This run uses the ASAP7 PDK with modified .lib files. The gates' delay, capacitance and power values were changed, so the results differ from those of the original ASAP7. The other PDK files (.lef, .gds, wire RC) are unchanged.

File: config.mk
export PLATFORM = asap7
export DESIGN_NAME = md_scheduler
export DESIGN_NICKNAME = d
export VERILOG_FILES = /design/src/rtl/md_scheduler.sv
export SDC_FILE = /design/constraint.sdc
export NUM_CORES = 1
export LEC_CHECK = 0
export ABC_CLOCK_PERIOD_IN_PS = 250
export BUFFER_PORTS_ARGS = -buffer_cell BUFx3_ASAP7_75t_R
export CAP_MARGIN = 20
export CORE_MARGIN = 1
export CORE_UTILIZATION = 40
export CORNER = WC
export CTS_CLUSTER_SIZE = 24
export DETAILED_ROUTE_END_ITERATION = 6
export PLACE_DENSITY = 0.66
export SETUP_SLACK_MARGIN = 30.0
export SLEW_MARGIN = 10
export SYNTH_ARGS = -nofsm -noshare
export SYNTH_HDL_FRONTEND = slang
export SYNTH_SLANG_ARGS = --single-unit
export WC_NLDM_LIB_FILES = /design/modified/asap7sc7p5t_AO_RVT_SS_nldm_211120.lib /design/modified/asap7sc7p5t_INVBUF_RVT_SS_nldm_220122.lib /design/modified/asap7sc7p5t_OA_RVT_SS_nldm_211120.lib /design/modified/asap7sc7p5t_SIMPLE_RVT_SS_nldm_211120.lib /design/modified/asap7sc7p5t_SEQ_RVT_SS_nldm_220123.lib
File: constraint.sdc
# times in ps, capacitances in fF
create_clock -name clk -period 250 [get_ports clk]
set_input_delay 12.5 -clock clk [delete_from_list [all_inputs] [get_ports clk]]
set_output_delay 12.5 -clock clk [all_outputs]
set_load 10 [all_outputs]
File: src/rtl/md_scheduler.sv
// rtl/md_scheduler.sv - HI/LO mul/div sequencer: issue accept, latency countdown, HI/LO write strobe, ID stall (option: MD_DIV0_FAST_EN)
module md_scheduler #(
  parameter int MULT_CYCLES = 5,
  parameter int DIV_CYCLES  = 10,
  parameter int CNT_W       = 4
) (
  input  logic       clk,
  input  logic       reset,
  input  logic       MDStartE,
  input  logic [1:0] MDOpE,
  input  logic       FlushE,
  input  logic       HiLoUseD,
  input  logic       DivZeroE,
  output logic       MDGo,
  output logic [1:0] MDOp,
  output logic       MDBusy,
  output logic       HiLoWrite,
  output logic       Stall_MD
);

  typedef enum logic [1:0] {
    IDLE = 2'd0,
    BUSY = 2'd1,
    DONE = 2'd2
  } state_t;

  state_t           state;
  logic [CNT_W-1:0] cnt;
  logic             accept;
  logic [CNT_W-1:0] load_cnt;
  logic             fast_done;

  // New work is taken when nothing is in flight or when the previous op is retiring this cycle.
  assign accept = MDStartE & ~FlushE & ((state == IDLE) | (state == DONE));
  assign MDGo   = accept;

  // The first cycle after issue is already counted, so the countdown starts at N-2.
  assign load_cnt = MDOpE[1] ? CNT_W'(DIV_CYCLES - 2) : CNT_W'(MULT_CYCLES - 2);

`ifdef MD_DIV0_FAST_EN
  assign fast_done = MDOpE[1] & DivZeroE;
`else
  logic unused_div_zero;
  assign unused_div_zero = DivZeroE;
  assign fast_done       = 1'b0;
`endif

  // Both outputs decode directly from the state register, so they carry no combinational input path.
  assign MDBusy    = (state == BUSY);
  assign HiLoWrite = (state == DONE);

  // DONE does not stall: HI/LO lands this cycle and the following ID read sees it via write-first.
  assign Stall_MD = HiLoUseD & (accept | (state == BUSY));

  // Operation FSM: capture op on accept, count down the latency, retire through DONE.
  always_ff @(posedge clk) begin
    if (reset) begin
      state <= IDLE;
      cnt   <= '0;
      MDOp  <= 2'b00;
    end else begin
      case (state)
        IDLE, DONE: begin
          if (accept) begin
            MDOp <= MDOpE;
            if (fast_done) begin
              state <= DONE;
              cnt   <= '0;
            end else begin
              state <= BUSY;
              cnt   <= load_cnt;
            end
          end else begin
            state <= IDLE;
          end
        end
        BUSY: begin
          if (cnt != '0) begin
            cnt <= cnt - 1'b1;
          end else begin
            state <= DONE;
          end
        end
        default: begin
          state <= IDLE;
          cnt   <= '0;
        end
      endcase
    end
  end

endmodule

File: asap7_excerpts/config.mk
# Excerpt of asap7/config.mk
# A value set with ?= is a default, which the design's own settings replace.
export DONT_USE_CELLS          = *x1p*_ASAP7* *xp*_ASAP7*
export DONT_USE_CELLS          += SDF* ICG*
export MIN_ROUTING_LAYER       ?= M2
export MIN_CLK_ROUTING_LAYER   ?= M4
export MAX_ROUTING_LAYER       ?= M7
File: asap7_excerpts/tech.lef
# Excerpt of asap7/lef/asap7_tech_1x_201209.lef
LAYER M2
  TYPE ROUTING ;
  DIRECTION HORIZONTAL ;
  WIDTH 0.018 ;
  PITCH 0.045 0.036 ;
END M2
LAYER M3
  TYPE ROUTING ;
  DIRECTION VERTICAL ;
  PITCH 0.036 ;
  WIDTH 0.018 ;
END M3
LAYER M4
  TYPE ROUTING ;
  DIRECTION HORIZONTAL ;
  PITCH 0.048 ;
  WIDTH 0.024 ;
END M4
LAYER M5
  TYPE ROUTING ;
  DIRECTION VERTICAL ;
  PITCH 0.048 ;
  WIDTH 0.024 ;
END M5
LAYER M6
  TYPE ROUTING ;
  DIRECTION HORIZONTAL ;
  PITCH 0.064 ;
  WIDTH 0.032 ;
END M6
LAYER M7
  TYPE ROUTING ;
  DIRECTION VERTICAL ;
  PITCH 0.064 ;
  WIDTH 0.032 ;
  TYPE ROUTING ;
  DIRECTION VERTICAL ;
END M7
# Excerpt of asap7/lef/asap7sc7p5t_28_R_1x_220121a.lef
SITE asap7sc7p5t
  CLASS CORE ;
  SIZE 0.054 BY 0.270 ;
END asap7sc7p5t
File: asap7_excerpts/setRC.tcl
# Excerpt of asap7/setRC.tcl
# kohm/um and fF/um, for estimates until the routed wires are extracted.
set_layer_rc -layer M2 -resistance 4.62311E-02 -capacitance 1.84542E-01
set_layer_rc -layer M3 -resistance 3.63251E-02 -capacitance 1.53955E-01
set_layer_rc -layer M4 -resistance 2.03083E-02 -capacitance 1.89434E-01
set_layer_rc -layer M5 -resistance 1.93005E-02 -capacitance 1.71593E-01
set_layer_rc -layer M6 -resistance 1.18619E-02 -capacitance 1.76146E-01
set_layer_rc -layer M7 -resistance 1.25311E-02 -capacitance 1.47030E-01
set_wire_rc -signal -resistance 3.23151E-02 -capacitance 1.73323E-01
set_wire_rc -clock -resistance 5.13971E-02 -capacitance 1.44549E-01
File: asap7_excerpts/modified/cells.lib
/* Modified .lib (not the original ASAP7 values) */
/* An excerpt, not the whole library; the values are the modified ones that the flow read. It holds,
   for a selection of cell families, the type with the most total area after synthesis of run 1. It
   also covers part of the worst setup path after layout of run 1. Delay tables are given for some
   arcs of that path, cut to the rows and columns near its slews and loads. The other tables are
   samples, cut to their first index points. Units and nominal conditions, the same in each file,
   are given once. Everything else is left out. */
/* /design/modified/asap7sc7p5t_AO_RVT_SS_nldm_211120.lib (modified) */
library (asap7sc7p5t_AO_RVT_SS_nldm_211120) {
  delay_model : table_lookup;
  capacitive_load_unit (1,ff);
  leakage_power_unit : "1pW";
  time_unit : "1ps";
  voltage_unit : "1V";
  nom_voltage : 0.63;
  lu_table_template (delay_template_7x7_x1) {
    variable_1 : input_net_transition;
    variable_2 : total_output_net_capacitance;
  }
  cell (AOI21x1_ASAP7_75t_R) {
    area : 0.11664;
    leakage_power () {
      value : 2984.47;
    }
    pin (Y) {
      direction : output;
      function : "(!A1 * !B) + (!A2 * !B)";
      max_capacitance : 23.04;
      timing () {
        related_pin : "A1";
        timing_sense : negative_unate;
        timing_type : combinational;
        cell_rise (delay_template_7x7_x1) {
          index_1 ("5, 10, 20");
          index_2 ("0.36, 0.72, 1.44");
          values ( \
            "8.19026, 9.86184, 13.0803", \
            "8.99871, 10.6825, 13.9475", \
            "10.5287, 12.2947, 15.577" \
          );
        }
      }
    }
    pin (A1) {
      direction : input;
      capacitance : 1.19416;
      rise_capacitance : 1.18414;
      fall_capacitance : 1.19416;
    }
    pin (A2) {
      direction : input;
      capacitance : 1.02701;
      rise_capacitance : 1.02701;
      fall_capacitance : 1.0244;
    }
    pin (B) {
      direction : input;
      capacitance : 1.23697;
      rise_capacitance : 1.23697;
      fall_capacitance : 1.23452;
    }
  }
}
/* /design/modified/asap7sc7p5t_INVBUF_RVT_SS_nldm_220122.lib (modified) */
library (asap7sc7p5t_INVBUF_RVT_SS_nldm_211120) {
  lu_table_template (delay_template_7x7_x1) {
    variable_1 : input_net_transition;
    variable_2 : total_output_net_capacitance;
  }
  power_lut_template (power_template_7x7_x1) {
    variable_1 : input_transition_time;
    variable_2 : total_output_net_capacitance;
  }
  cell (BUFx12f_ASAP7_75t_R) {
    area : 0.26244;
    leakage_power () {
      value : 12107.5;
    }
    pin (Y) {
      direction : output;
      function : "A";
      max_capacitance : 368.64;
    }
    pin (A) {
      direction : input;
      capacitance : 2.11052;
      rise_capacitance : 2.11052;
      fall_capacitance : 2.10958;
    }
  }
  cell (BUFx6f_ASAP7_75t_R) {
    area : 0.1458;
    pin (Y) {
      direction : output;
      function : "A";
      max_capacitance : 184.32;
      timing () {
        related_pin : "A";
        timing_sense : positive_unate;
        timing_type : combinational;
        cell_rise (delay_template_7x7_x1) {
          index_1 ("10, 20, 40");
          index_2 ("5.76, 11.52");
          values ( \
            "15.7726, 19.7713", \
            "17.9079, 21.9061", \
            "21.847, 25.9027" \
          );
        }
      }
    }
    pin (A) {
      direction : input;
      capacitance : 1.08566;
      rise_capacitance : 1.08566;
      fall_capacitance : 1.08448;
    }
  }
  cell (INVx1_ASAP7_75t_R) {
    area : 0.04374;
    leakage_power () {
      value : 579.87;
    }
    pin (Y) {
      direction : output;
      function : "!A";
      max_capacitance : 46.08;
      internal_power () {
        related_pin : "A";
        rise_power (power_template_7x7_x1) {
          index_1 ("5, 10, 20");
          index_2 ("0.72, 1.44, 2.88");
          values ( \
            "0.0556095, 0.0564679, 0.0570782", \
            "0.0540198, 0.0552434, 0.0559628", \
            "0.0521983, 0.0530443, 0.0539458" \
          );
        }
      }
    }
    pin (A) {
      direction : input;
      capacitance : 0.659793;
      rise_capacitance : 0.659793;
      fall_capacitance : 0.659048;
    }
  }
  cell (INVx5_ASAP7_75t_R) {
    area : 0.10206;
    pin (Y) {
      direction : output;
      function : "!A";
      max_capacitance : 184.32;
      timing () {
        related_pin : "A";
        timing_sense : negative_unate;
        timing_type : combinational;
        cell_fall (delay_template_7x7_x1) {
          index_1 ("40, 80");
          index_2 ("2.88, 5.76");
          values ( \
            "9.56256, 12.6392", \
            "12.8317, 17.051" \
          );
        }
      }
    }
    pin (A) {
      direction : input;
      capacitance : 3.07548;
      rise_capacitance : 3.07548;
      fall_capacitance : 3.07223;
    }
  }
}
/* /design/modified/asap7sc7p5t_OA_RVT_SS_nldm_211120.lib (modified) */
library (asap7sc7p5t_OA_RVT_SS_nldm_211120) {
  lu_table_template (delay_template_7x7_x1) {
    variable_1 : input_net_transition;
    variable_2 : total_output_net_capacitance;
  }
  cell (OA211x2_ASAP7_75t_R) {
    area : 0.11664;
    leakage_power () {
      value : 3209.95;
    }
    pin (Y) {
      direction : output;
      function : "(A1 * B * C) + (A2 * B * C)";
      max_capacitance : 92.16;
    }
    pin (A1) {
      direction : input;
      capacitance : 0.411791;
      rise_capacitance : 0.409549;
      fall_capacitance : 0.411791;
    }
    pin (A2) {
      direction : input;
      capacitance : 0.438077;
      rise_capacitance : 0.438077;
      fall_capacitance : 0.437667;
    }
    pin (B) {
      direction : input;
      capacitance : 0.332097;
      rise_capacitance : 0.332097;
      fall_capacitance : 0.327541;
    }
    pin (C) {
      direction : input;
      capacitance : 0.341392;
      rise_capacitance : 0.341392;
      fall_capacitance : 0.335125;
    }
  }
  cell (OA21x2_ASAP7_75t_R) {
    area : 0.10206;
    pin (Y) {
      direction : output;
      function : "(A1 * B) + (A2 * B)";
      max_capacitance : 92.16;
      timing () {
        related_pin : "A2";
        timing_sense : positive_unate;
        timing_type : combinational;
        cell_rise (delay_template_7x7_x1) {
          index_1 ("5, 10");
          index_2 ("1.44, 2.88");
          values ( \
            "24.8512, 29.7017", \
            "26.1558, 31.0318" \
          );
        }
      }
    }
    pin (A1) {
      direction : input;
      capacitance : 0.466835;
      rise_capacitance : 0.462581;
      fall_capacitance : 0.466835;
    }
    pin (A2) {
      direction : input;
      capacitance : 0.494061;
      rise_capacitance : 0.494061;
      fall_capacitance : 0.493352;
    }
    pin (B) {
      direction : input;
      capacitance : 0.483763;
      rise_capacitance : 0.483763;
      fall_capacitance : 0.478248;
    }
  }
}
/* /design/modified/asap7sc7p5t_SIMPLE_RVT_SS_nldm_211120.lib (modified) */
library (asap7sc7p5t_SIMPLE_RVT_SS_nldm_211120) {
  lu_table_template (delay_template_7x7_x1) {
    variable_1 : input_net_transition;
    variable_2 : total_output_net_capacitance;
  }
  power_lut_template (power_template_7x7_x1) {
    variable_1 : input_transition_time;
    variable_2 : total_output_net_capacitance;
  }
  cell (AND2x2_ASAP7_75t_R) {
    area : 0.08748;
    leakage_power () {
      value : 2122.95;
    }
    pin (Y) {
      direction : output;
      function : "(A * B)";
      max_capacitance : 92.16;
      timing () {
        related_pin : "A";
        timing_sense : positive_unate;
        timing_type : combinational;
        cell_rise (delay_template_7x7_x1) {
          index_1 ("5, 10, 20");
          index_2 ("1.44, 2.88, 5.76");
          values ( \
            "15.8657, 19.0469, 24.6501", \
            "16.6652, 19.8449, 25.4519", \
            "18.134, 21.3037, 26.9091" \
          );
        }
      }
      internal_power () {
        related_pin : "B";
        rise_power (power_template_7x7_x1) {
          index_1 ("5, 10");
          index_2 ("1.44, 2.88, 5.76");
          values ( \
            "0.0971936, 0.101429, 0.10519", \
            "0.096005, 0.0999593, 0.103823" \
          );
        }
      }
    }
    pin (A) {
      direction : input;
      capacitance : 0.443021;
      rise_capacitance : 0.443021;
      fall_capacitance : 0.432782;
    }
    pin (B) {
      direction : input;
      capacitance : 0.485484;
      rise_capacitance : 0.484989;
      fall_capacitance : 0.485484;
    }
  }
  cell (NAND2x1_ASAP7_75t_R) {
    area : 0.08748;
    leakage_power () {
      value : 1448.26;
    }
    pin (Y) {
      direction : output;
      function : "(!A) + (!B)";
      max_capacitance : 46.08;
      timing () {
        related_pin : "A";
        timing_sense : negative_unate;
        timing_type : combinational;
        cell_rise (delay_template_7x7_x1) {
          index_1 ("5, 10, 20");
          index_2 ("0.72, 1.44, 2.88");
          values ( \
            "9.51061, 12.5263, 18.4306", \
            "10.5553, 13.5968, 19.5257", \
            "12.803, 15.8261, 21.7551" \
          );
        }
      }
    }
    pin (A) {
      direction : input;
      capacitance : 1.15612;
      rise_capacitance : 1.15612;
      fall_capacitance : 1.11552;
    }
    pin (B) {
      direction : input;
      capacitance : 1.15556;
      rise_capacitance : 1.15544;
      fall_capacitance : 1.15556;
    }
  }
  cell (NOR2x1_ASAP7_75t_R) {
    area : 0.08748;
    leakage_power () {
      value : 1447.21;
    }
    pin (Y) {
      direction : output;
      function : "(!A * !B)";
      max_capacitance : 46.08;
      timing () {
        related_pin : "A";
        timing_sense : negative_unate;
        timing_type : combinational;
        cell_rise (delay_template_7x7_x1) {
          index_1 ("5, 10");
          index_2 ("0.72, 1.44");
          values ( \
            "9.62184, 12.8304", \
            "10.748, 13.9804" \
          );
        }
      }
    }
    pin (A) {
      direction : input;
      capacitance : 1.11884;
      rise_capacitance : 1.08658;
      fall_capacitance : 1.11884;
    }
    pin (B) {
      direction : input;
      capacitance : 1.13723;
      rise_capacitance : 1.13723;
      fall_capacitance : 1.13518;
    }
  }
  cell (OR3x2_ASAP7_75t_R) {
    area : 0.10206;
    pin (Y) {
      direction : output;
      function : "(A) + (B) + (C)";
      max_capacitance : 92.16;
      timing () {
        related_pin : "A";
        timing_sense : positive_unate;
        timing_type : combinational;
        cell_fall (delay_template_7x7_x1) {
          index_1 ("5, 10");
          index_2 ("1.44, 2.88");
          values ( \
            "42.9403, 48.332", \
            "43.6388, 49.0348" \
          );
        }
      }
    }
    pin (A) {
      direction : input;
      capacitance : 0.681678;
      rise_capacitance : 0.681678;
      fall_capacitance : 0.680485;
    }
    pin (B) {
      direction : input;
      capacitance : 0.630862;
      rise_capacitance : 0.622011;
      fall_capacitance : 0.630862;
    }
    pin (C) {
      direction : input;
      capacitance : 0.667487;
      rise_capacitance : 0.656979;
      fall_capacitance : 0.667487;
    }
  }
  cell (OR4x1_ASAP7_75t_R) {
    area : 0.10206;
    leakage_power () {
      value : 1167.23;
    }
    pin (Y) {
      direction : output;
      function : "(A) + (B) + (C) + (D)";
      max_capacitance : 46.08;
    }
    pin (A) {
      direction : input;
      capacitance : 0.686945;
      rise_capacitance : 0.686945;
      fall_capacitance : 0.683451;
    }
    pin (B) {
      direction : input;
      capacitance : 0.632251;
      rise_capacitance : 0.624316;
      fall_capacitance : 0.632251;
    }
    pin (C) {
      direction : input;
      capacitance : 0.627258;
      rise_capacitance : 0.617454;
      fall_capacitance : 0.627258;
    }
    pin (D) {
      direction : input;
      capacitance : 0.650933;
      rise_capacitance : 0.638961;
      fall_capacitance : 0.650933;
    }
  }
}
/* /design/modified/asap7sc7p5t_SEQ_RVT_SS_nldm_220123.lib (modified) */
library (asap7sc7p5t_SEQ_RVT_SS_nldm_220123) {
  lu_table_template (delay_template_7x7) {
    variable_1 : input_net_transition;
    variable_2 : total_output_net_capacitance;
  }
  power_lut_template (passive_power_template_7x1) {
    variable_1 : input_transition_time;
  }
  cell (DFFHQNx1_ASAP7_75t_R) {
    area : 0.2916;
    leakage_power () {
      value : 2896.38;
    }
    pin (QN) {
      direction : output;
      function : "IQN";
      max_capacitance : 46.08;
      timing () {
        related_pin : "CLK";
        timing_sense : non_unate;
        timing_type : rising_edge;
        cell_rise (delay_template_7x7) {
          index_1 ("5, 10, 20");
          index_2 ("2.88, 5.76");
          values ( \
            "58.7709, 72.7043", \
            "59.964, 73.8949", \
            "62.3866, 76.3231" \
          );
        }
      }
    }
    pin (CLK) {
      direction : input;
      capacitance : 0.384109;
      rise_capacitance : 0.384048;
      fall_capacitance : 0.384109;
      internal_power () {
        when : "(!D * !QN)";
        fall_power (passive_power_template_7x1) {
          index_1 ("5, 10, 20");
          values ( \
            "0.293346, 0.291979, 0.289316" \
          );
        }
      }
    }
    pin (D) {
      direction : input;
      capacitance : 0.451264;
      rise_capacitance : 0.451264;
      fall_capacitance : 0.446045;
    }
    ff (IQN,IQNN) {
      clocked_on : "CLK";
      next_state : "!D";
    }
  }
}
Results with the modified .lib:
The excerpt's cells in the synthesized netlist of run 1
{"cell_type": "DFFHQNx1", "n": 8, "total_area_um2": 2.333}
{"cell_type": "AND2x2", "n": 6, "total_area_um2": 0.525}
{"cell_type": "INVx1", "n": 11, "total_area_um2": 0.481}
{"cell_type": "AOI21x1", "n": 4, "total_area_um2": 0.467}
{"cell_type": "BUFx12f", "n": 1, "total_area_um2": 0.262}
{"cell_type": "OA211x2", "n": 2, "total_area_um2": 0.233}
{"cell_type": "OA21x2", "n": 2, "total_area_um2": 0.204}
{"cell_type": "OR4x1", "n": 2, "total_area_um2": 0.204}
{"cell_type": "NAND2x1", "n": 2, "total_area_um2": 0.175}
{"cell_type": "NOR2x1", "n": 2, "total_area_um2": 0.175}
{"cell_type": "BUFx6f", "n": 1, "total_area_um2": 0.146}
{"cell_type": "INVx5", "n": 1, "total_area_um2": 0.102}
{"cell_type": "OR3x2", "n": 1, "total_area_um2": 0.102}
{"cell_type": "other types (9)", "n": 13, "total_area_um2": 1.371}
{"cell_type": "all cells", "n": 56, "total_area_um2": 6.780}

Cell delays on the worst setup path of the routed design of run 1
With extracted wires. A load is pins plus wire; the timer also models wire resistance, so a delay can differ from the table's value at that load.
{"block": "layout_path_start", "path_type": "reg-to-output", "launch_clock_arrival_ps": 30.9}
{"cell_type": "DFFHQNx1", "arc": "CLK to QN", "edge_in_out": "rise to rise", "input_wire_delay_ps": 0.0, "in_slew_ps": 12.6, "output_load_fF": 3.77, "cell_delay_ps": 64.8, "out_arrival_ps": 95.7}
{"cell_type": "INVx5", "arc": "A to Y", "edge_in_out": "rise to fall", "input_wire_delay_ps": 0.3, "in_slew_ps": 47.8, "output_load_fF": 1.42, "cell_delay_ps": 8.5, "out_arrival_ps": 104.5}
{"cell_type": "OR3x2", "arc": "A to Y", "edge_in_out": "fall to fall", "input_wire_delay_ps": 0.1, "in_slew_ps": 8.4, "output_load_fF": 2.73, "cell_delay_ps": 48.1, "out_arrival_ps": 152.7}
{"cell_type": "INVx3", "arc": "A to Y", "edge_in_out": "fall to rise", "input_wire_delay_ps": 0.4, "in_slew_ps": 25.3, "output_load_fF": 1.31, "cell_delay_ps": 8.0, "out_arrival_ps": 161.0}
{"cell_type": "OA21x2", "arc": "A2 to Y", "edge_in_out": "rise to rise", "input_wire_delay_ps": 0.1, "in_slew_ps": 8.5, "output_load_fF": 1.17, "cell_delay_ps": 24.8, "out_arrival_ps": 185.9}
{"cell_type": "BUFx6f", "arc": "A to Y", "edge_in_out": "rise to rise", "input_wire_delay_ps": 0.1, "in_slew_ps": 14.3, "output_load_fF": 10.15, "cell_delay_ps": 19.2, "out_arrival_ps": 205.2}
{"block": "layout_path_end", "arrival_time_ps": 206.3, "required_time_ps": 237.5, "path_slack_ps": 31.2}

Results with the modified .lib:
==> flow_summary.yaml, run 1 <==
outcome:
  outcome: "completed"
detailed_routing:
  route.m3.wl_um: 57
  drc: 0
  dr.pass1.iters: 2
  drt_wl_total_um: 122
  vias_per_cell: 5.18
  drt_iter0_markers: 7
  dr_wl_m4_um: 10
  wl_m2_um: 44
  wl_per_cell_um: 1.20
  num_vias: 528
  ant_nets: 0
logic_synthesis:
  netlist_instances: 56
  synth_cell_types: 22
  ys_seq_elements: 8
  syn_area_sq_um: 6.78
  synth_area_leaders: "DFFHQNx1 (34%), AND2x2 (7.7%), INVx1 (7.1%)"
  ys_seq_area_share_pct: 34.4
  synth_top_area_share_pct: 34.4
  syn_nets: 64
  synth_warnings: 1
  yosysTopAreaCell: "DFFHQNx1"
  postSynthAreaPerCell_sq_um: 0.121
sta:
  rsz0062_at_grt: "yes"
  period_minus_slack_ps: 219
  fmax_mhz: 4570
  slew_headroom_pct: 80.9
  finalSetupViolCount: 0
  setup_ws_ps: 31.2
  final_max_slew_viol_count: 0
  worstMarginPinSlew_ps: 61.1
  worst_clock_skew_ps: 1.88
  post-route-period-util_pct: 87.5
  hold_viol: 0
  setup_tns_ps: 0
layout:
  antenna_cells: 0
  layout-drive-gt1-share_pct: 47.3
  final_nets: 84
  area_growth_pct: 32.5
  fill_cells: 87
  final_core_util_pct: 58.7
  finalNonFillerCells: 102
setup_path:
  cp-end-kind: "output pin"
  worstPathRequired_ps: 238
  crit_path_max_fanout: 2
  critPathArrivalTime_ps: 206
  worstSetupStartpointType: "flop"
  crit_type: "reg2out"
cts:
  cts_tree: "built"
  cts_root_buffer: "BUFx2"
  worstSkewPairLatency_ps: 32
  htreeDepth: 1
  cts_made_buffers: 3
  clk_pin_slew_worst_paths_ps: 14
  clockBufferDepth: 2
  clock_sinks: 8
job:
  drv_cap: 0
placement:
  place_inst: 94
  dp_hpwl_um: 94.6
  pre_cts_ws_ps: 38.9
  gp_congestion: 0.515
  io_buffers: 12
grt:
  grt_pass1_vias: 503
  grt_max_degree: 10
  track_usage_pct: 4.67
  grt_pass1_wl_um: 203
  grt.overflow.total: 0
die:
  initial_utilization_pct: 44.3
  rows: 14
  die_area_sq_um: 37.4
  die_h_um: 6.12
  chipWidth_um: 6.12
  io-pin-count: 14
  coreArea_sq_um: 15.3
power:
  powerDensity_nw_per_um2: 7250
  ir_drop_v: 0.00192
  p_leak_nw: 132
worst_hold_path:
  hold_class: "in2reg"
[repair_timing]
action | 4_1_cts | 5_1_grt
hold endpoints to repair | 2 | 0
pin swaps | 2 | 1
setup buffers | 3 | 1
endpoints found under the setup margin | 1 | 3
hold buffers | 1 | 0
resized for setup | 2 | 0
[cells by family (layout without fill, tap and decap cells)]
| group | Yosys count | count (layout) | share of synthesized area, % |
|---|---|---|---|
| DFF | 8 | 8 | 34.4 |
| AOI/OAI and AO/OA | 14 | 14 | 24.5 |
| buffers and inverters | 15 | 33 | 15.7 |
| and+or+nand+nor | 19 | 19 | 25.4 |
[area by class of cell]
cell class | instances | area (sq um) | share of cell area, %
multi-input cells | 33 | 3.38 | 37.7
flip-flops and latches | 8 | 2.33 | 26.0
repair buffers | 18 | 1.62 | 18.0
well taps | 28 | 0.816 | 9.09
inverters | 12 | 0.612 | 6.82
clock buffers | 3 | 0.219 | 2.44
[worst paths after layout]
kind,start,end,slack (ps),depth (start not counted)
setup / recovery,state[0],Stall_MD,31,5
hold / removal,reset,cnt[3],4,3
setup reg to reg,state[0],MDOp[0],34,5
hold reg to reg,cnt[1],cnt[1],61,1
[power breakdown]
group          leakage (nW)  internal [W]  switching, W  total [W]
Sequential             19.7     0.0000214    0.00000234  0.0000238
Clock                  3.03    0.00000930    0.00000921  0.0000185
Combinational           109    0.00000914     0.0000135  0.0000228
Total                   132     0.0000399     0.0000251  0.0000651
[worst max-delay path, stage by stage, from the launching register on]
cell      delay, ps
DFFHQNx1         65
INVx5             9
OR3x2            48
INVx3             8
OA21x2           25
BUFx6f           19
[per-layer routing]
layer	track usage, %	part of all wire, %	vias to the layer above
M7	0	0	-
M4	3.19	8.2	15
M3	8.18	47	36
M6	0	0	0
M1	-	-	223
M5	3.16	6.6	0
M2	8.83	36	254
[layout by cell type, fill, tap and decap left out]
cell type  synthesis  routed
DFFHQNx1           8       8
OA21x2             2       2
OA211x2            2       2
AOI211x1           1       1
AND4x1             1       1
BUFx6f             1       1
OR3x2              1       1
INVx1             11      10
AND2x2             6       6
INVx3              0       1
BUFx2              1       4
OR2x2              1       1
OR4x1              2       2
AO221x1            2       2
AND3x1             3       3
AO32x1             1       1
INVx5              1       1
OR3x1              1       1
BUFx3              0      16
NOR2x1             2       2
AO21x1             2       2
AOI21x1            4       4
NAND2x1            2       2
[cells in the mapped netlist (all sizes together)]
cell and count:
AOI211 1, OA211 2, OR3 2, OR4 2, AO21 2, AO32 1, OR2 1, NOR2 2
AO221 2, BUF 3, NAND2 2, AND2 6, AND4 1, AND3 3, OA21 2, INV 12
AOI21 4, DFFHQN 8
[sequential cells by signal, summed over array words and instances, names as in the netlist]
register,flops
state,2
cnt,4
MDOp,2
[stage by stage]
stage	hold slack [ps]	power [W]	instance area (sq um)
5_1_grt	4.47	0.0000674	8.98
3_5_place_dp	25.8	0.0000451	8.28
2_1_floorplan	6.38	0.0000412	6.78
3_3_place_gp	25.9	0.0000451	8.28
6_report	4.22	0.0000651	8.98
4_1_cts	4.37	0.0000650	8.89
(Power assumes the default switching activity.)
==> run 2: changes to the inputs <==
CORE_AREA = 1 1 5.1 5.3   (was default)
CORE_MARGIN = default   (was 1)
CORE_UTILIZATION = default   (was 40)
DIE_AREA = 0 0 6.1 6.3   (was default)
PLACE_DENSITY = 0.68   (was 0.66)
Results with the modified .lib:
==> run 2 against run 1 <==
Critical path depth unchanged. Via count down 1.3%. Highest routed layer unchanged. Core utilization down 3.6 points.
==> flow_summary.yaml, run 2 (synthesis gave the netlist of run 1 again) <==
power:
  p_clk_share_pct: 28.8
  p_comb_share_pct: 34.8
  ir_drop_v: 0.00195
  powerDensity_nw_per_um2: 7220
  p_sw_share_pct: 38.7
  p_switching_w: 0.0000252
  internal_power_w: 0.0000399
  p_leak_nw: 132
  seq_power_share_pct: 36.4
die:
  coreArea_sq_um: 16.4
  io-pin-count: 14
  die_area_sq_um: 38.4
  chipWidth_um: 6.10
  initial_utilization_pct: 41.3
  rows: 15
  die_h_um: 6.30
layout:
  layout-drive-gt1-share_pct: 47.3
  antenna_cells: 0
  reg.largest.list: "cnt: 4 flops, MDOp: 2 flops, state: 2 flops"
  area_growth_pct: 33.3
  layout_commonest_cell: "BUFx3"
  top_register: "cnt"
  largest_register_ffs: 4
  final_nets: 84
  multi_input_area_sq_um: 3.38
  mostFrequentLayoutCells: "BUFx3 (16), INVx1 (10), DFFHQNx1 (8), AND2x2 (6)"
  finalNonFillerCells: 104
  seq_area_sq_um: 2.33
  fill_cells: 91
setup_path:
  crit_type: "reg2out"
  crit_path_max_incr_delay_ps: 65
  cp_slowest_cell: "DFFHQNx1"
  crit_buf_inv: 3
  rr_startpoint: "state[0]"
  worstPathRequired_ps: 238
  r2r_cells: 5
  ff2ff_setup_slack_ps: 35
  worstPathCellList: "INVx5 -> OR3x2 -> INVx3 -> OA21x2 -> BUFx6f"
  reg2reg_to: "MDOp[0]"
  critPathArrivalTime_ps: 206
  worstSetupStartpointType: "flop"
  cp-end-kind: "output pin"
  crit_path_max_fanout: 2
  critPathTopFamily: "flip-flops"
sta:
  period_minus_slack_ps: 218
  worst_clock_skew_ps: 1.55
  post-route-period-util_pct: 87.3
  rsz0062_at_grt: "yes"
  worstMarginPinSlew_ps: 60.7
  slew_headroom_pct: 81.0
  hold_viol: 0
  fmax_mhz: 4580
  setup_tns_ps: 0
  final_max_slew_viol_count: 0
  finalSetupViolCount: 0
grt:
  grt_pass1_vias: 504
  grt.busiest_layer: "M2"
  grt_max_degree: 10
  grt.overflow.total: 0
  grt_pass1_wl_um: 210
  gr-usage-m4_pct: 4.24
  track_usage_pct: 4.56
  use_m3_pct: 7.89
  m2_usage_pct: 9.12
cts:
  clockBufferDepth: 2
  cts_tree: "built"
  worstSkewPairLatency_ps: 31
  clk_pin_slew_worst_paths_ps: 13
  cts_made_buffers: 3
  cts_root_buffer: "BUFx2"
  clock_sinks: 8
  htreeDepth: 1
job:
  drv_cap: 0
placement:
  gp_congestion: 0.495
  dp_hpwl_um: 95.9
  place_inst: 96
  io_buffers: 12
detailed_routing:
  ant_nets: 0
  dr.pass1.iters: 4
  wl_per_cell_um: 1.17
  drt_iter0_markers: 2
  drt_wl_total_um: 122
  num_vias: 521
  drc: 0
  vias_per_cell: 5.01
outcome:
  outcome: "completed"
worst_hold_path:
  hold-path-cell-count: 3
  min_to: "state[0]"
  hold_class: "in2reg"
  min_from: "reset"
-- run 2: area by class of cell --
class / count / area share (%)
Inverter: 12 / 6.77
Clock buffer: 3 / 2.42
Sequential cell: 8 / 25.8
Timing Repair Buffer: 18 / 17.9
Multi-Input combinational cell: 33 / 37.4
Tap cell: 30 / 9.68
-- run 2: worst max path at each step --
stage                  start  slack (ps)        to  depth (start not counted)
floorplan           state[0]          25   MDOp[0]                          6
global placement    state[0]          40   MDOp[0]                          4
detailed placement  state[0]          40   MDOp[0]                          4
CTS                 state[0]          28  Stall_MD                          5
global route        state[0]          26  Stall_MD                          5
finish              state[0]          32  Stall_MD                          5
-- run 2: worst min-delay path: stages --
cell and delay (ps):
BUFx2 11, BUFx3 16, AOI21x1 7
-- run 2: through the flow --
step | setup WS, ps | total power (W) | hold WS (ps) | util (%) | instance area, sq um
2_1_floorplan | 25.2 | 0.0000412 | 6.38 | - | 6.78
3_3_place_gp | 40.2 | 0.0000450 | 25.7 | 50.8 | 8.34
3_5_place_dp | 40.3 | 0.0000451 | 26.1 | 50.8 | 8.34
4_1_cts | 28.0 | 0.0000655 | 4.44 | 54.6 | 8.95
5_1_grt | 26.4 | 0.0000680 | 4.37 | 55.1 | 9.04
6_report | 31.7 | 0.0000652 | 4.54 | 55.1 | 9.04
-- run 2: metal layers --
metal	wire length [um]	vias up	part of all wire, %
M1	-	223	-
M2	44	253	36
M3	55	35	45
M4	19	10	16
M5	3	0	2.5
M6	0	0	0
M7	0	-	0
-- run 2: repair_timing --
item | 4_1_cts | 5_1_grt
endpoints found under the setup margin | 1 | 3
pin swaps | 2 | 1
gates resized for setup | 2 | 0
setup buffers | 3 | 1
hold endpoints to repair | 2 | 0
gates cloned | 0 | 0
hold buffers | 1 | 0
-- run 2: power groups by stage --
stage / Sequential [W] / Combinational (W) / Clock [W]
finish: 0.0000237 / 0.0000227 / 0.0000188
CTS: 0.0000238 / 0.0000225 / 0.0000192
global placement: 0.0000242 / 0.0000209 / 0
floorplan: 0.0000230 / 0.0000182 / 0
global route: 0.0000239 / 0.0000238 / 0.0000204
detailed placement: 0.0000241 / 0.0000209 / 0
==> run 3: changes to the inputs <==
ABC_AREA = 1   (was default)
PLACE_DENSITY = 0.71   (was 0.68)
Results with the modified .lib:
==> run 3 against run 2 <==
Sequential share of layout area shrank 0.88 points. Register-to-register slack improved by 16 ps. Global-route usage hardly changed. Clock power fell by 2%. Cell area grew 3.5%. Wire length shrank 0.82%. Synthesized area grew 6.2%. Core utilization increased by 2.0 points. Combinational power about the same. Via count increased by 3.3%. Total power down 3.3%. Largest cell class unchanged. Largest power group is now combinational logic. Highest routed layer unchanged.
==> flow_summary.yaml, run 3 <==
outcome:
  outcome: "completed"
logic_synthesis:
  synth_area_leaders: "DFFHQNx1 (32%), AOI21x1 (9.7%), OA21x2 (8.5%)"
  yosysTopAreaCell: "DFFHQNx1"
  synth_common_cells: "INVx1 (11), DFFHQNx1 (8), AOI21x1 (6), NAND2x1 (6), OA21x2 (6)"
  netlist_instances: 60
  async_flop_share_pct: 0
  postSynthAreaPerCell_sq_um: 0.120
  synth_cell_types: 18
  yosysMostFrequentCell: "INVx1"
  synth_warnings: 1
  syn_nets: 68
  synthFlopType: "DFFHQNx1"
  synth_top_area_share_pct: 32.4
  ys_seq_elements: 8
  ys_seq_area_share_pct: 32.4
  syn_area_sq_um: 7.20
setup_path:
  ff2ff_setup_slack_ps: 52
  crit_path_max_incr_delay_ps: 51
  crit_buf_inv: 3
  crit_top_cell: "BUFx3"
  worstSetupStartpointType: "flop"
  cp_slowest_cell: "DFFHQNx1"
  rr_startpoint: "state[0]"
  critPathTopFamily: "buffers and inverters"
  worstPathCellList: "BUFx3 -> INVx2 -> AND2x4 -> OA21x2 -> BUFx3"
  crit_type: "reg2out"
  r2r_cells: 6
  worstPathRequired_ps: 238
  critPathArrivalTime_ps: 189
  cp-end-kind: "output pin"
  crit_path_max_fanout: 8
  cp.depth: 5
  reg2reg_to: "cnt[0]"
grt:
  grt.overflow.total: 0
  grt_max_degree: 9
  grt_pass1_wl_um: 214
  grt_pass1_vias: 522
  track_usage_pct: 4.56
power:
  ir_drop_v: 0.00142
  powerDensity_nw_per_um2: 6740
  p_leak_nw: 132
layout:
  finalNonFillerCells: 105
  reg.largest.list: "cnt: 4 flops, MDOp: 2 flops, state: 2 flops"
  final_nets: 85
  top_register: "cnt"
  mostFrequentLayoutCells: "BUFx3 (13), INVx1 (10), DFFHQNx1 (8)"
  largest_register_ffs: 4
  layout-drive-gt1-share_pct: 40.0
  antenna_cells: 0
  final_core_util_pct: 57.1
  layout_commonest_cell: "BUFx3"
  final_area_sq_um: 9.36
  area_growth_pct: 30.0
cts:
  cts_tree: "built"
  htreeDepth: 1
  cts_root_buffer: "BUFx2"
  cts_made_buffers: 3
  clock_sinks: 8
  clockBufferDepth: 2
  cts_setup_buffers: 0
  clk_pin_slew_worst_paths_ps: 14
  worstSkewPairLatency_ps: 31
sta:
  worstMarginPinSlew_ps: 59.0
  hold_ws_ps: 7.01
  finalSetupViolCount: 0
  post-route-period-util_pct: 80.8
  hold_viol: 0
  setup_tns_ps: 0
  fmax_mhz: 4950
  final_max_slew_viol_count: 0
  rsz0062_at_grt: "no"
  slew_headroom_pct: 81.6
  worst_clock_skew_ps: 1.98
  period_minus_slack_ps: 202
placement:
  place_area_sq_um: 9.00
  dp_hpwl_um: 95.6
  gp_congestion: 0.477
  place_inst: 101
  io_buffers: 12
detailed_routing:
  wl_per_cell_um: 1.15
  ant_nets: 0
  drt_iter0_markers: 5
  num_vias: 538
  vias_per_cell: 5.12
  drc: 0
  dr.pass1.iters: 2
  drt_wl_total_um: 121
die:
  coreArea_sq_um: 16.4
  io-pin-count: 14
  chipWidth_um: 6.10
  die_h_um: 6.30
  die_area_sq_um: 38.4
  initial_utilization_pct: 43.9
  rows: 15
worst_hold_path:
  hold-path-cell-count: 3
  min_to: "cnt[3]"
  hold_class: "in2reg"
  min_from: "reset"
job:
  drv_cap: 0
[run 3: cell types whose count changed after synthesis, sizes merged, moves of 2 or more]
cell,before,now
AO221,2,0
AO21,2,0
OA21,2,6
OAI21,0,5
AO22,0,2
OR3,2,0
OR4,2,0
NAND2,2,6
AND2,6,3
OA211,2,0
AOI21,4,6
[run 3: metrics by stage]
stage                     power (W)  setup slack, ps
after floorplan           0.0000404             43.6
after global placement    0.0000447             47.7
after detailed placement  0.0000447             48.0
after CTS                 0.0000634             36.3
after global routing      0.0000658             40.6
final                     0.0000631             48.1
[run 3: routing by layer]
layer / global-route usage, % / wire length (um) / vias up
M4: 1.83 / 8 / 11
M3: 7.16 / 53 / 22
M2: 10.7 / 52 / 280
M6: 0 / 0 / 0
M7: 0 / 0 / -
M5: 3.16 / 6 / 0
M1: - / - / 225
[run 3: where the power goes]
part	internal, W	switching (W)
clock network	0.00000931	0.00000911
logic	0.00000787	0.0000145
registers	0.0000210	0.00000119
total	0.0000382	0.0000248
[run 3: cell families after synthesis]
kind of cell | count (synthesis) | share of synthesized area [%]
AOI/OAI and AO/OA | 20 | 32.4
xor gates and xnor gates | 1 | 2.23
and+or+nand+nor | 17 | 22.5
buffers and inverters | 14 | 10.5
DFF | 8 | 32.4
[run 3: how the worst max path moves through the flow]
stage | to | from | slack [ps]
after floorplan | cnt[0] | state[0] | 44
final | Stall_MD | state[0] | 48
after global placement | cnt[1] | state[0] | 48
after CTS | Stall_MD | state[0] | 36
after detailed placement | cnt[2] | state[0] | 48
after global routing | Stall_MD | state[0] | 41
[run 3: worst min-delay path, stage by stage]
cell	delay, ps
BUFx2	11
BUFx3	18
AOI21x1	8
[run 3: timing repair]
action,CTS,global route
gates resized for setup,1,1
hold buffers,1,0
endpoints found under the hold margin,5,0
setup endpoints to repair,1,1
[run 3: layout make-up]
| type | count | area (sq um) |
|---|---|---|
| sequential | 8 | 2.33 |
| timing repair buffer | 14 | 1.21 |
| tap | 30 | 0.875 |
| multi-input combinational | 38 | 4.17 |
| clock buffer | 3 | 0.219 |
| fill | 106 | 7.04 |
| inverter | 12 | 0.554 |
